===== src/rtl/prco_alu_pipe_pkg.sv =====
// Shared ISA opcodes, condition-flag bit positions and FSM state encoding
// for the prco execute-stage ALU.
package prco_alu_pipe_pkg;

  localparam logic [4:0] PRCO_OP_NOP  = 5'd0;
  localparam logic [4:0] PRCO_OP_MOV  = 5'd1;
  localparam logic [4:0] PRCO_OP_MOVI = 5'd2;
  localparam logic [4:0] PRCO_OP_ADD  = 5'd3;
  localparam logic [4:0] PRCO_OP_LW   = 5'd4;
  localparam logic [4:0] PRCO_OP_SW   = 5'd5;
  localparam logic [4:0] PRCO_OP_SUB  = 5'd6;
  localparam logic [4:0] PRCO_OP_AND  = 5'd7;
  localparam logic [4:0] PRCO_OP_OR   = 5'd8;
  localparam logic [4:0] PRCO_OP_XOR  = 5'd9;
  localparam logic [4:0] PRCO_OP_SHL  = 5'd10;
  localparam logic [4:0] PRCO_OP_SHR  = 5'd11;
  localparam logic [4:0] PRCO_OP_ASR  = 5'd12;
  localparam logic [4:0] PRCO_OP_CMP  = 5'd13;
  localparam logic [4:0] PRCO_OP_MUL  = 5'd14;

  localparam int FLAG_N = 3;
  localparam int FLAG_Z = 2;
  localparam int FLAG_C = 1;
  localparam int FLAG_V = 0;

  typedef enum logic [1:0] {
    ST_IDLE = 2'd0,
    ST_MUL  = 2'd1,
    ST_DONE = 2'd2
  } alu_state_e;

endpackage


===== src/rtl/prco_alu_pipe_mul_iter.sv =====
// Iterative shift-add multiplier: one partial product per cycle, low DATA_W
// bits kept. done flags the final step; product is valid in that same cycle.
module prco_mul_iter #(
  parameter int DATA_W = 16
) (
  input  logic              clk,
  input  logic              rst_n,
  input  logic              start,
  input  logic [DATA_W-1:0] a,
  input  logic [DATA_W-1:0] b,
  output logic              done,
  output logic [DATA_W-1:0] product
);
  localparam int CNT_W = $clog2(DATA_W + 1);

  logic [DATA_W-1:0] mcand;
  logic [DATA_W-1:0] mplier;
  logic [DATA_W-1:0] acc;
  logic [DATA_W-1:0] acc_step;
  logic [CNT_W-1:0]  cnt;

  assign acc_step = acc + (mplier[0] ? mcand : '0);

  always_ff @(posedge clk) begin
    if (!rst_n) begin
      mcand  <= '0;
      mplier <= '0;
      acc    <= '0;
      cnt    <= '0;
    end else if (start) begin
      mcand  <= a;
      mplier <= b;
      acc    <= '0;
      cnt    <= CNT_W'(DATA_W);
    end else if (cnt != '0) begin
      acc    <= acc_step;
      mcand  <= mcand << 1;
      mplier <= mplier >> 1;
      cnt    <= cnt - 1'b1;
    end
  end

  // Last step is folded combinationally so the owner can register it at terminal count.
  assign done    = (cnt == CNT_W'(1));
  assign product = acc_step;

endmodule


===== src/rtl/prco_alu_pipe.sv =====
// prco execute-stage ALU: single-cycle ops plus optional iterative MUL,
// registered result/flags and one-cycle write-back pulses.
//   state | meaning
//   IDLE  | no op in flight, accepting issue
//   MUL   | multiplier iterating, issue ignored, q_busy high
//   DONE  | MUL result pulse cycle, accepting issue
module prco_alu_pipe
  import prco_alu_pipe_pkg::*;
#(
  parameter int DATA_W = 16,
  parameter int IMM_W  = 8,
  parameter int SIMM_W = 5,
  parameter bit MUL_EN = 1'b1
) (
  input  logic              i_clk,
  input  logic              i_rst_n,
  input  logic              i_ce,
  input  logic              i_dec_req_ram,
  input  logic [4:0]        i_op,
  input  logic [DATA_W-1:0] i_data,
  input  logic [DATA_W-1:0] i_datb,
  input  logic [IMM_W-1:0]  i_imm,
  input  logic [SIMM_W-1:0] i_simm,
  output logic [DATA_W-1:0] q_result,
  output logic [3:0]        q_flags,
  output logic              q_ce_reg,
  output logic              q_ce_ram,
  output logic              q_busy
);
  localparam int SH_W = $clog2(DATA_W);
  localparam int MSB  = DATA_W - 1;

  alu_state_e        state, state_nxt;
  logic              ram_sel, ram_sel_nxt;
  logic [DATA_W-1:0] result_nxt;
  logic [3:0]        flags_nxt;
  logic              ce_reg_nxt, ce_ram_nxt;
  logic              mul_start, mul_done;
  logic [DATA_W-1:0] mul_product;

  logic [DATA_W-1:0] alu_res;
  logic              alu_c, alu_v, alu_setf, alu_wr;
  logic [DATA_W:0]   sum, diff, shl_w, shr_w, asr_w;
  logic [SH_W-1:0]   sh_amt;

  // Shifts carry one spare bit so the last bit shifted out lands in a fixed position.
  assign sh_amt = i_datb[SH_W-1:0];
  assign sum    = {1'b0, i_data} + {1'b0, i_datb};
  assign diff   = {1'b0, i_data} - {1'b0, i_datb};
  assign shl_w  = {1'b0, i_data} << sh_amt;
  assign shr_w  = {i_data, 1'b0} >> sh_amt;
  assign asr_w  = $signed({i_data, 1'b0}) >>> sh_amt;

  always_comb begin
    alu_res  = '0;
    alu_c    = 1'b0;
    alu_v    = 1'b0;
    alu_setf = 1'b0;
    alu_wr   = 1'b1;
    case (i_op)
      PRCO_OP_ADD: begin
        alu_res  = sum[MSB:0];
        alu_c    = sum[DATA_W];
        alu_v    = (i_data[MSB] == i_datb[MSB]) && (sum[MSB] != i_data[MSB]);
        alu_setf = 1'b1;
      end
      PRCO_OP_SUB, PRCO_OP_CMP: begin
        alu_res  = diff[MSB:0];
        alu_c    = ~diff[DATA_W];
        alu_v    = (i_data[MSB] != i_datb[MSB]) && (diff[MSB] != i_data[MSB]);
        alu_setf = 1'b1;
        alu_wr   = (i_op != PRCO_OP_CMP);
      end
      PRCO_OP_AND: begin alu_res = i_data & i_datb; alu_setf = 1'b1; end
      PRCO_OP_OR:  begin alu_res = i_data | i_datb; alu_setf = 1'b1; end
      PRCO_OP_XOR: begin alu_res = i_data ^ i_datb; alu_setf = 1'b1; end
      PRCO_OP_SHL: begin alu_res = shl_w[MSB:0];    alu_c = shl_w[DATA_W]; alu_setf = 1'b1; end
      PRCO_OP_SHR: begin alu_res = shr_w[DATA_W:1]; alu_c = shr_w[0];      alu_setf = 1'b1; end
      PRCO_OP_ASR: begin alu_res = asr_w[DATA_W:1]; alu_c = asr_w[0];      alu_setf = 1'b1; end
      PRCO_OP_MOV:  alu_res = i_datb;
      PRCO_OP_MOVI: alu_res = DATA_W'(i_imm);
      PRCO_OP_LW, PRCO_OP_SW: alu_res = i_data + DATA_W'($signed(i_simm));
      default: alu_res = '0;
    endcase
  end

  always_comb begin
    state_nxt   = state;
    result_nxt  = q_result;
    flags_nxt   = q_flags;
    ce_reg_nxt  = 1'b0;
    ce_ram_nxt  = 1'b0;
    ram_sel_nxt = ram_sel;
    mul_start   = 1'b0;
    case (state)
      ST_MUL: begin
        if (mul_done) begin
          result_nxt = mul_product;
          ce_reg_nxt = ~ram_sel;
          ce_ram_nxt = ram_sel;
          state_nxt  = ST_DONE;
        end
      end
      default: begin
        state_nxt = ST_IDLE;
        if (i_ce) begin
          ram_sel_nxt = i_dec_req_ram;
          if (MUL_EN && (i_op == PRCO_OP_MUL)) begin
            mul_start = 1'b1;
            state_nxt = ST_MUL;
          end else begin
            if (alu_wr) begin
              result_nxt = alu_res;
              ce_reg_nxt = ~i_dec_req_ram;
              ce_ram_nxt = i_dec_req_ram;
            end
            if (alu_setf) begin
              flags_nxt[FLAG_N] = alu_res[MSB];
              flags_nxt[FLAG_Z] = (alu_res == '0);
              flags_nxt[FLAG_C] = alu_c;
              flags_nxt[FLAG_V] = alu_v;
            end
          end
        end
      end
    endcase
  end

  always_ff @(posedge i_clk) begin
    if (!i_rst_n) begin
      state    <= ST_IDLE;
      ram_sel  <= 1'b0;
      q_result <= '0;
      q_flags  <= '0;
      q_ce_reg <= 1'b0;
      q_ce_ram <= 1'b0;
    end else begin
      state    <= state_nxt;
      ram_sel  <= ram_sel_nxt;
      q_result <= result_nxt;
      q_flags  <= flags_nxt;
      q_ce_reg <= ce_reg_nxt;
      q_ce_ram <= ce_ram_nxt;
    end
  end

  assign q_busy = (state == ST_MUL);

  if (MUL_EN) begin : g_mul
    prco_mul_iter #(.DATA_W(DATA_W)) u_mul (
      .clk     (i_clk),
      .rst_n   (i_rst_n),
      .start   (mul_start),
      .a       (i_data),
      .b       (i_datb),
      .done    (mul_done),
      .product (mul_product)
    );
  end else begin : g_no_mul
    assign mul_done    = 1'b0;
    assign mul_product = '0;
  end

endmodule

===== config.mk =====
export PLATFORM = asap7
export DESIGN_NAME = prco_alu_pipe
export DESIGN_NICKNAME = d
export VERILOG_FILES = /design/src/rtl/prco_alu_pipe_pkg.sv /design/src/rtl/prco_alu_pipe_mul_iter.sv /design/src/rtl/prco_alu_pipe.sv
export SDC_FILE = /design/constraint.sdc
export NUM_CORES = 1
export LEC_CHECK = 0
export ABC_AREA = 1
export BUFFER_PORTS_ARGS = -buffer_cell BUFx2_ASAP7_75t_R
export CORE_MARGIN = 1.2
export CORE_UTILIZATION = 65
export CORNER = TC
export CTS_CLUSTER_SIZE = 8
export DETAILED_ROUTE_END_ITERATION = 8
export GPL_TIMING_DRIVEN = 1
export PLACE_DENSITY = 0.86
export SLEW_MARGIN = 10
export SYNTH_ARGS = -nofsm -noshare
export SYNTH_HDL_FRONTEND = slang
export SYNTH_SLANG_ARGS = --single-unit
export TNS_END_PERCENT = 30

===== constraint.sdc =====
# times in ps, capacitances in fF
create_clock -name i_clk -period 1140 [get_ports i_clk]
set_clock_uncertainty 10 [all_clocks]
set_input_delay 57 -clock i_clk [delete_from_list [all_inputs] [get_ports i_clk]]
set_output_delay 57 -clock i_clk [all_outputs]
set_load 3 [all_outputs]

[Yosys cells after proc, flatten, opt, wreduce, memory -nomap -nowiden]
Cells that the tools add are included.
Word-level totals
  bits of input ports: 54
  logic and storage cells: 99
  output and inout bits: 23
  bits in registers: 78
Operators by class
  shift-type cells: 3
  add/subtract/negate cells: 5
  muxes and demuxes: 34
  bitwise operators: 9
  reductions and logical operators: 14
  equal/unequal tests: 23
Operator list (count)
  16-bit case mux with 11 select lines: 1
  16-bit two-way mux: 10
  5-bit by 4-bit equality test with 1-bit output (second input constant): 7
  16-bit adder: 2
  5-bit by 3-bit equality test with 1-bit output (second input constant): 4
  16-bit by 16-bit adder with 17-bit output: 1
  1-bit two-way mux: 17
  16-bit by 4-bit << shifter with 17-bit output: 1
  17-bit by 4-bit >> shifter with 17-bit output: 1
  17-bit by 4-bit >>> shifter with 17-bit output: 1
  16-bit by 16-bit subtractor with 17-bit output: 1
  16-bit AND: 1
  16-bit zero test: 1
  16-bit bitwise OR: 1
  16-bit XOR: 1
  5-bit by 1-bit equality test with 1-bit output (second input constant): 2
  5-bit by 2-bit equality test with 1-bit output (second input constant): 2
  5-bit two-way mux: 2
  9-bit OR reduction: 1
  4-bit AND reduction: 2
  1-bit NOT: 6
  2-bit nonzero test: 3
  2-bit OR reduction: 3
  5-bit by 4-bit != test with 1-bit output (second input constant): 1
  12 further kinds: 16

[Logic depth before layout (Yosys ltp)]
Gate-level depths: netlist (run 1).
  word-level depth: 7
  mapped depth: 21
  gate-level depth less buffers: 19

[Hierarchy]
Synthesis (run 1) repeated with hierarchy kept, for this count alone.
Unflattened totals
  cells, all modules: 1730
  area, all modules: 184.743 sq um
Modules (own cells, without submodules)
  prco_alu_pipe: instances 1, area each 127.925 sq um, cells an instance 1254
  prco_mul_iter: instances 1, area each 56.818 sq um, cells an instance 476

[Worst setup path after synthesis (run 1)]
OpenSTA, ideal clock, no wires.
  kind: in2reg
  from: input i_datb[0]
  to: register q_result[15]
  library setup time: 21.5 ps
  data required time: 1108.5 ps
  stages: 21
  arrival time: 551.8 ps
  path slack: 556.7 ps
  path through: BUFx6f > BUFx3 > NAND2x1 > INVx1 > FAx1 > INVx1 > FAx1 > INVx1 > AND3x1 > OAI21x1 > NAND2x1 > AO21x1 > INVx1 > FAx1 > AOI221x1 > NAND3x1 > AOI21x1 > NAND2x1 > OA21x2 > NAND2x1 > AOI21x1
Between the ends
  word-level cells in the longest chain between the ends: 6
  elaborated cells between the ends (all ways): 10
  those cells by class: 2 x add/sub; 3 x shift; 5 x mux
Ends and longest elaborated chain
  start: declaration: RTL line prco_alu_pipe.sv:21  | input logic [DATA_W-1:0] i_datb,
  16-bit by 16-bit subtractor with 17-bit output (tied with other cells): RTL line prco_alu_pipe.sv:49  | assign diff = {1'b0, i_data} - {1'b0, i_datb};
  16-bit case mux with 11 select lines (*): RTL line prco_alu_pipe.sv:60  | case (i_op)
  16-bit two-way mux (*): RTL line prco_alu_pipe.sv:112  | if (alu_wr) begin
  16-bit two-way mux (*): RTL line prco_alu_pipe.sv:108  | if (MUL_EN && (i_op == PRCO_OP_MUL)) begin
  16-bit two-way mux (*): RTL line prco_alu_pipe.sv:106  | if (i_ce) begin
  16-bit two-way mux (*): RTL line prco_alu_pipe.sv:95  | case (state)
  end signal: assignment: RTL line prco_alu_pipe.sv:140  | q_result <= result_nxt;
  end: declaration: RTL line prco_alu_pipe.sv:24  | output logic [DATA_W-1:0] q_result,
Every way passes the cells marked *; elsewhere a longest branch is shown, timed or not. The select of a mux whose other input is x is not followed.
A chain may end at the register's enable or synchronous reset.

[Worst setup path in the final report (run 1)]
Ends and elaborated chain as after synthesis.

==> results_dict.tcl, run 1 <==
set metrics [dict create \
    power.density_nw_per_um2 2090 \
    synth_top_area_share_pct 13.2 \
    ys_ff_latch 78 \
    status "completed" \
    fin_util_pct 67.8 \
    drc 0 \
    cts_root_buffer "BUFx4" \
    grt_use_total_pct 14.9 \
    critPathCaptureType "flip-flop" \
    grt_max_degree 47 \
    worstPathRequired_ps 1179 \
    hold_violations 0 \
    die_area_um2 348 \
    cp-start-kind "primary input" \
    crit_path_max_fanout 28 \
    htree_levels 3 \
    wl_um 4320 \
    clock.fmax_ghz 1.59 \
    tns_ps 0 \
    netlist_area_um2 172 \
    die_x_um 18.7 \
    clockBufferDepth 2 \
    maxCapViolCount 0 \
    cts_sinks 78 \
    drive_gt1_share_pct 24.3 \
    postCtsSetupRepairBufs 0 \
    maxSlewHeadroom_pct 22.9 \
    final_common_cell "NAND2x1" \
    syn-num-nets 1636 \
    seq_area_frac_synth_pct 13.2 \
    yosys_warnings 1 \
    fill_cells 1371 \
    core-area_um2 258 \
    p_leak_nw 143 \
    ir_drop_mv 2.78 \
    grt_pass1_wl_um 6500 \
    report.final.slew_viol_count 0 \
    drt_iter0_markers 336 \
    synth_top_area_cell "DFFHQNx1" \
    die_h_um 18.7 \
    critPathArrivalTime_ps 667 \
    routabilityCongestion 0.676 \
    io_buffers 76 \
    cts_hold_buffers 0 \
    hpwl_um 3500 \
    multi_input_area_um2 130 \
    insertedDiodeCount 0 \
    clk_latency_ps 69 \
    path_class "primary input to flip-flop" \
    grt_setup_unrepaired "no" \
    start_util_pct 66.6 \
    fin_crit_sh_pct 55.1 \
    hp-class "primary input to flip-flop" \
    dr_total_vias 13921 \
    layout_common_cells "NAND2x1 (226), INVx1 (190), AOI21x1 (142), NOR2x1 (141), OAI21x1 (121)" \
    netlist_instances 1574 \
    drt-vias-per-instance 8.15 \
    grt_pass1_vias 12134 \
    setup_viol 0 \
    worst_slew_pin_slew_ps 247 \
    regArea_um2 22.7 \
    synth_area_leaders "DFFHQNx1 (13%), NAND2x1 (12%), AOI21x1 (9.6%)" \
    period_needed_ps 628 \
    nNetsFinal 1647 \
    overflow 0 \
    rows 59 \
    io_pins 77 \
    area_growth_pct 1.92 \
    cts_resized 0 \
    cts.clk_slew.worst_paths_ps 29 \
    dr.pass1.iters 4 \
    wl_per_cell_um 2.53 \
    ant_nets 0 \
    avgSynthCellArea_um2 0.109 \
    cts_tree "done" \
    cts_made_buffers 9 \
    yosysUniqueCellTypes 48 \
]
[worst max-delay path, stage by stage]
cell and delay [ps]:
BUFx2 65, NAND2x1 60, INVx1 24, FAx1 34, INVx1 33, FAx1 40
INVx1 36, AND3x1 35, OAI21x1 20, NAND2x1 17, AO21x1 29, INVx1 19
FAx1 48, AOI221x1 34, NAND3x1 27, AOI21x1 13, NAND2x1 22, OA21x2 27
NAND2x1 10, AOI21x1 12
[per-layer routing]
| layer | GRT usage, % | vias to the layer above | routed length, µm |
|---|---|---|---|
| M3 | 29.8 | 1230 | 2060 |
| M7 | 0 | - | 0 |
| M2 | 34.4 | 7358 | 1410 |
| M1 | - | 5192 | - |
| M6 | 0 | 0 | 8 |
| M5 | 3.52 | 8 | 148 |
| M4 | 4.39 | 133 | 693 |
[worst paths after layout]
| check | from | slack (ps) | endpoint | cells past startpoint |
|---|---|---|---|---|
| worst max-delay path | i_datb[0] | 512 | q_result[15]$_SDFFE_PN0P_ | 20 |
| worst min-delay path | i_dec_req_ram | 3 | ram_sel$_SDFFE_PN0P_ | 2 |
| worst max register to register | g_mul.u_mul.mplier[0]$_SDFFE_PN0P_ | 537 | q_result[8]$_SDFFE_PN0P_ | 16 |
| worst min register to register | ram_sel$_SDFFE_PN0P_ | 50 | q_ce_reg$_SDFF_PN0_ | 1 |
[per-stage QoR]
step	cell area (µm²)	cells	setup slack, ps	hold WS [ps]	total power [mW]
3_3_place_gp	173	1692	468	47.5	0.313
2_1_floorplan	172	1574	557	46.7	0.294
4_1_cts	175	1708	525	1.53	0.363
6_report	175	1708	512	2.82	0.365
3_5_place_dp	173	1692	457	49.9	0.315
5_1_grt	175	1708	490	0.964	0.376
[synthesized netlist by cell type, drive strengths merged]
cell type and instances:
NAND2 233, INV 225, NOR2 157, AOI21 142, OAI21 121, AO21 112
OA21 83, BUF 80, DFFHQN 78, AND2 71, NAND3 46, XOR2 31
AND3 30, NOR3 27, AOI211 24, OR3 24, OA211 19, XNOR2 19
AOI22 10, FA 8, OAI22 8, AO32 7, AOI221 7, AO221 3
AO22 2, MAJ 2, AND4 1, AND5 1, OA22 1, OR2 1
OR4 1
[cells by family (layout without fill, tap and decap cells)]
| group | Yosys count | after routing | synth area share, % |
|---|---|---|---|
| buf+inv | 305 | 321 | 10.9 |
| simple gates | 592 | 592 | 34.5 |
| compound gates | 539 | 539 | 35.6 |
| xor+xnor | 50 | 50 | 4.69 |
| flops | 78 | 78 | 13.2 |
| fa+ha+maj | 10 | 10 | 1.10 |
[power by group]
group / internal, mW / switching, mW
Combinational: 0.0718 / 0.139
Clock: 0.0179 / 0.0334
Sequential: 0.0962 / 0.00710
Total: 0.186 / 0.179
[final cells by class]
| cell class | count | area share, % |
|---|---|---|
| repair buffers | 80 | 3.36 |
| clock buffers | 9 | 0.525 |
| clock inverters | 7 | 0.625 |
| flip-flops and latches | 78 | 13.0 |
| multi-input cells | 1191 | 74.4 |
| well taps | 118 | 1.97 |
| inverters | 225 | 6.10 |
(Power assumes the default switching activity.)
==> inputs of run 2 (changes only) <==
ABC_AREA = 0   (was 1)
CORE_UTILIZATION = 63   (was 65)
PLACE_DENSITY = 0.84   (was 0.86)
clock period = 600 ps   (was 1140 ps; I/O delays follow)
==> run 2 against run 1 <==
  * The flow now finishes with violations (negative setup slack)
  * Die area decreased by 7.8%
  * Design area down 9.5%
  * Via count is 6.3% lower
  * Flip-flop and latch count unchanged
  * First-iteration DRC count increased by 16%
  * Non-clock buffer count is 43 higher
  * Synthesized area decreased by 12%
  * Worst setup slack got worse by 530 ps
  * Global-route usage shrank 0.94 points
  * Critical path type is now flip-flop to flip-flop
  * Critical endpoint is now q_result[10]$_SDFFE_PN0P_
  * Largest power group unchanged
==> results_dict.tcl, run 2 <==
set metrics [dict create \
    cts_sinks 78 \
    fill_cells 1283 \
    area_growth_pct 4.48 \
    cts_tree "done" \
    placed_cells 1466 \
    grt_setup_unrepaired "yes" \
    critPathArrivalTime_ps 658 \
    seq_area_frac_synth_pct 15.0 \
    yosys_warnings 1 \
    path_class "flip-flop to flip-flop" \
    placed_cell_area_um2 155 \
    m2_usage_pct 32.4 \
    synth_top_area_cell "DFFHQNx1" \
    failed_checks "negative setup slack" \
    use_m3_pct 27.7 \
    nNetsFinal 1436 \
    netlist_instances 1352 \
    wl_m4_um 629 \
    io_buffers 76 \
    worstHoldStart "i_datb[14]" \
    p_leak_nw 141 \
    drt_iter0_markers 391 \
    max_stage_delay_ps 64 \
    m2_length_um 1280 \
    insertedDiodeCount 0 \
    cp_cell_sequence "BUFx3, OR2x2, FAx1, FAx1, INVx1, FAx1, OR2x2, MAJx2, OA22x2, OR2x2, MAJx2, OA21x2, AO221x1, OA31x2, BUFx3, XNOR2x2, NAND2x1, OA211x2, AOI211x1" \
    cts_made_buffers 9 \
    grt_pass1_wl_um 5800 \
    cts.clk_slew.worst_paths_ps 28 \
    clk_latency_ps 67 \
    reg2reg_from "g_mul.u_mul.mplier[0]$_SDFFE_PN0P_" \
    htree_levels 3 \
    syn-num-nets 1414 \
    wl_m3_um 1850 \
    synthFlopType "DFFHQNx1" \
    period_needed_ps 618 \
    ir_drop_mv 3.56 \
    yosysMostFrequentCell "AO21x1" \
    hold_ws_ps 2.29 \
    hpwl_um 2920 \
    die_h_um 17.9 \
    wl_per_cell_um 2.57 \
    core-area_um2 234 \
    clockBufferDepth 2 \
    critPathSlowestCell "DFFHQNx1" \
    synth_common_cells "AO21x1 (167), INVx1 (115), OA211x2 (106)" \
    hold_violations 0 \
    final_area_um2 158 \
    cts_root_buffer "BUFx4" \
    netlist_area_um2 152 \
    dr.pass1.iters 6 \
    avgSynthCellArea_um2 0.112 \
    fin_util_pct 67.9 \
    async_flop_share_pct 0 \
    clock.fmax_ghz 1.62 \
    grt_use_total_pct 13.9 \
    die_x_um 17.9 \
    synth_top_area_share_pct 15.0 \
    setup_ws_ps -18.4 \
    grt_max_degree 56 \
    final_common_cell "AO21x1" \
    worst_slew_pin_slew_ps 263 \
    io_pins 77 \
    maxCapViolCount 0 \
    grt_use_m4_pct 5.59 \
    yosysUniqueCellTypes 52 \
    crit_path_max_fanout 5 \
    setup_viol 9 \
    wl_um 3830 \
    worstPathRequired_ps 640 \
    start_util_pct 64.9 \
    busiest_layer "M2" \
    hp-class "primary input to flip-flop" \
    rrSetupSlack_ps -18 \
    layout_common_cells "AO21x1 (167), INVx1 (115), OA211x2 (106), AND2x2 (100)" \
    rows 56 \
    grt_pass1_vias 10985 \
    drive_gt1_share_pct 45.3 \
    ys_ff_latch 78 \
    ant_nets 0 \
    drc 0 \
    dr_total_vias 13050 \
    instances_no_fill 1491 \
    overflow 0 \
    total_power_uw 934 \
    status "finished with violations" \
    cp-start-kind "flip-flop" \
    synth_area_leaders "DFFHQNx1 (15%), AO21x1 (9.6%), OA211x2 (8.2%)" \
    report.final.slew_viol_count 0 \
    maxSlewHeadroom_pct 17.7 \
    drt-vias-per-instance 8.75 \
    die_area_um2 321 \
    power.density_nw_per_um2 5890 \
    routabilityCongestion 0.638 \
    startpoint "g_mul.u_mul.mplier[0]$_SDFFE_PN0P_" \
    fin_crit_sh_pct 103 \
    critPathCaptureType "flip-flop" \
]
## run 2: cell type report
| class | count | area, µm² | share of cell area (%) |
|---|---|---|---|
| sequential | 78 | 22.7 | 14.4 |
| tap | 112 | 3.27 | 2.06 |
| clock inverter | 4 | 0.904 | 0.570 |
| multi-input combinational | 1044 | 115 | 72.4 |
| clock buffer | 12 | 1.76 | 1.11 |
| timing repair buffer | 123 | 9.87 | 6.23 |
| inverter | 118 | 5.22 | 3.29 |
## run 2: metrics by stage
step                      TNS, ps  setup WS (ps)
after floorplan              -763          -86.9
after global placement       -139          -55.7
after detailed placement     -189          -62.1
after CTS                   -42.6          -9.00
after global routing         -322          -39.8
final                        -120          -18.4
## run 2: worst max-delay path, delay by kind of cell, from the launching register on
family	cells	cell delay, ps
AOI/OAI and AO/OA	6	182
adders and majority gates	5	144
and+or+nand+nor	4	95
buffers and inverters	3	72
DFF	1	64
xor gates and xnor gates	1	31
## run 2: metal layers
| layer | part of all wire, % | up-vias |
|---|---|---|
| M1 | - | 4839 |
| M2 | 33 | 6978 |
| M3 | 48 | 1158 |
| M4 | 16 | 75 |
| M5 | 1.7 | 0 |
| M6 | 0 | 0 |
| M7 | 0 | - |
## run 2: final timing paths
kind,cells after the start,end
worst min-delay path,3,g_mul.u_mul.mplier[14]$_SDFFE_PN0P_
worst min register to register,1,q_result[8]$_SDFFE_PN0P_
worst max register to register,19,q_result[10]$_SDFFE_PN0P_
worst max-delay path,19,q_result[10]$_SDFFE_PN0P_
## run 2: cell families after synthesis
family                     share of synthesized area, %
buffers and inverters                              9.46
adders and majority gates                          3.24
xor gates and xnor gates                           9.21
and+or+nand+nor                                    26.2
AOI/OAI and AO/OA                                  36.9
DFF                                                15.0
## run 2: timing repair
action / 4_1_cts / 5_1_grt
hold buffers: 5 / 0
gates resized for setup: 3 / 2
setup buffers: 4 / 0
setup endpoints to repair: 5 / 12
hold endpoints to repair: 5 / 0
pin swaps: 5 / 12
## run 2: where the power goes
| part | internal (mW) | total, mW | switching (mW) |
|---|---|---|---|
| Sequential | 0.210 | 0.244 | 0.0341 |
| Clock | 0.0627 | 0.127 | 0.0641 |
| Combinational | 0.298 | 0.563 | 0.264 |
==> inputs of run 3 (changes only) <==
CORE_MARGIN = 1   (was 1.2)
PLACE_DENSITY = 0.95   (was 0.84)
REMOVE_ABC_BUFFERS = 1   (was unset)
==> run 3 against run 2 <==
  * Clock power grew 8%
  * Register-to-register slack improved by 5 ps
  * Routed wire length is 3.2% higher
  * Sequential share of layout area decreased by 0.11 points
  * Worst setup slack improved by 5.0 ps
  * Largest cell class unchanged
  * The flow still finishes with violations (negative setup slack)
  * Largest power group unchanged
  * Highest routed layer unchanged
  * Power is 1.3% higher
==> results_dict.tcl, run 3 (synthesized netlist as in run 2, its figures left out) <==
set metrics [dict create \
    hp-class "primary input to flip-flop" \
    status "finished with violations" \
    core-area_um2 238 \
    hpwl_um 2940 \
    fin_crit_sh_pct 102 \
    tns_ps -79.6 \
    insertedDiodeCount 0 \
    io_pins 77 \
    critPathSlowestCell "DFFHQNx1" \
    period_needed_ps 613 \
    total_power_uw 946 \
    die_area_um2 307 \
    hold_ws_ps 2.54 \
    drt_iter0_markers 426 \
    nNetsFinal 1445 \
    cts_tree "done" \
    clockBufferDepth 2 \
    dr.pass1.iters 4 \
    layout_common_cells "AO21x1 (167), INVx1 (115), OA211x2 (106), AND2x2 (101), BUFx2 (84)" \
    maxSlewHeadroom_pct 19.8 \
    fin_util_pct 67.2 \
    crit_buf_inv 3 \
    critPathCaptureType "flip-flop" \
    worst_slew_pin_slew_ps 257 \
    power.density_nw_per_um2 5920 \
    drt-vias-per-instance 8.96 \
    wl_um 3950 \
    worstPathRequired_ps 652 \
    rrSetupSlack_ps -13 \
    grt_use_total_pct 15.3 \
    crit_path_max_fanout 3 \
    area_growth_pct 5.31 \
    htree_levels 3 \
    holdPathStages 3 \
    maxCapViolCount 0 \
    max_stage_delay_ps 59 \
    setup_ws_ps -13.3 \
    io_buffers 76 \
    start_util_pct 63.8 \
    reg2reg_depth 19 \
    placed_cells 1472 \
    p_leak_nw 142 \
    rows 57 \
    cp-start-kind "flip-flop" \
    critPathTopFamily "compound AO/OA/AOI/OAI gates" \
    cts.clk_slew.worst_paths_ps 31 \
    report.final.slew_viol_count 0 \
    ant_nets 0 \
    clock.fmax_ghz 1.63 \
    hold_violations 0 \
    cp_cell_sequence "BUFx3, OR2x2, FAx1, FAx1, BUFx3, BUFx3, OA21x2, OR5x1, OA211x2, AO22x1, OA211x2, AO21x1, OA211x2, AO22x1, AO32x1, AND5x1, XNOR2x1, NAND2x1, AOI221x1" \
    die_h_um 17.5 \
    r2r-end "q_result[15]$_SDFFE_PN0P_" \
    instances_no_fill 1502 \
    worstHoldStart "i_datb[10]" \
    cts_root_buffer "BUFx4" \
    critPathArrivalTime_ps 665 \
    die_x_um 17.5 \
    grt_max_degree 56 \
    wl_per_cell_um 2.63 \
    routabilityCongestion 0.692 \
    path_class "flip-flop to flip-flop" \
    grt_setup_unrepaired "yes" \
    grt_pass1_wl_um 6040 \
    cts_made_buffers 9 \
    dr_total_vias 13465 \
    failed_checks "negative setup slack" \
    ir_drop_mv 3.78 \
    cts_sinks 78 \
    setup_viol 8 \
    drive_gt1_share_pct 45.6 \
    final_common_cell "AO21x1" \
    clk_latency_ps 69 \
    overflow 0 \
    grt_pass1_vias 11790 \
    drc 0 \
    reg2reg_from "g_mul.u_mul.mplier[0]$_SDFFE_PN0P_" \
    whs_endpoint "g_mul.u_mul.mplier[10]$_SDFFE_PN0P_" \
]
==> run 3: stage by stage <==
step	worst slack, ps	cell area [µm²]
after global placement	-56.0	155
after detailed placement	-61.9	155
final	-13.3	160
after floorplan	-144	143
after CTS	-10.4	159
after global routing	-30.3	160
==> run 3: worst max-delay path by stage <==
stage / endpoint / slack [ps] / cells after the start / from
final: q_result[15]$_SDFFE_PN0P_ / -13 / 19 / g_mul.u_mul.mplier[0]$_SDFFE_PN0P_
after global routing: q_result[12]$_SDFFE_PN0P_ / -30 / 19 / g_mul.u_mul.mplier[0]$_SDFFE_PN0P_
after CTS: q_result[12]$_SDFFE_PN0P_ / -10 / 18 / g_mul.u_mul.mplier[0]$_SDFFE_PN0P_
after detailed placement: q_flags[2]$_SDFFE_PN0P_ / -62 / 23 / i_data[0]
after global placement: q_flags[2]$_SDFFE_PN0P_ / -56 / 23 / i_data[0]
after floorplan: q_result[14]$_SDFFE_PN0P_ / -144 / 18 / g_mul.u_mul.mplier[0]$_SDFFE_PN0P_
==> run 3: metal layers <==
metal  GRT usage, %  vias to the layer above  wire length (µm)
M1                -                     4859                 -
M2             34.0                     7085              1200
M3             31.6                     1362              1930
M4             4.27                      159               655
M5             4.55                        0               162
M6                0                        0                 0
M7                0                        -                 0
==> run 3: repair_timing <==
action / 4_1_cts / 5_1_grt
setup buffers: 1 / 4
hold endpoints to repair: 7 / 1
resized for setup: 6 / 1
pin swaps: 12 / 8
hold buffers: 7 / 1
endpoints found under the setup margin: 6 / 10
cloned: 0 / 1
==> run 3: worst reg2reg max path, stage by stage (launching register included) <==
cell and delay, ps:
DFFHQNx1 59, BUFx3 25, OR2x2 25, FAx1 29
FAx1 33, BUFx3 27, BUFx3 19, OA21x2 18
OR5x1 45, OA211x2 41, AO22x1 29, OA211x2 37
AO21x1 24, OA211x2 38, AO22x1 33, AO32x1 32
AND5x1 25, XNOR2x1 25, NAND2x1 14, AOI221x1 17
==> run 3: power breakdown <==
group / switching (mW) / internal [mW]
clock: 0.0699 / 0.0669
sequential: 0.0331 / 0.210
combinational: 0.268 / 0.299
==> run 3: layout make-up <==
class | count | area [µm²]
Fill cell | 1162 | 78.0
Timing Repair Buffer | 132 | 10.6
Clock buffer | 11 | 1.79
Inverter | 118 | 5.22
Sequential cell | 78 | 22.7
Clock inverter | 5 | 1.25
Tap cell | 114 | 3.32
Multi-Input combinational cell | 1044 | 115
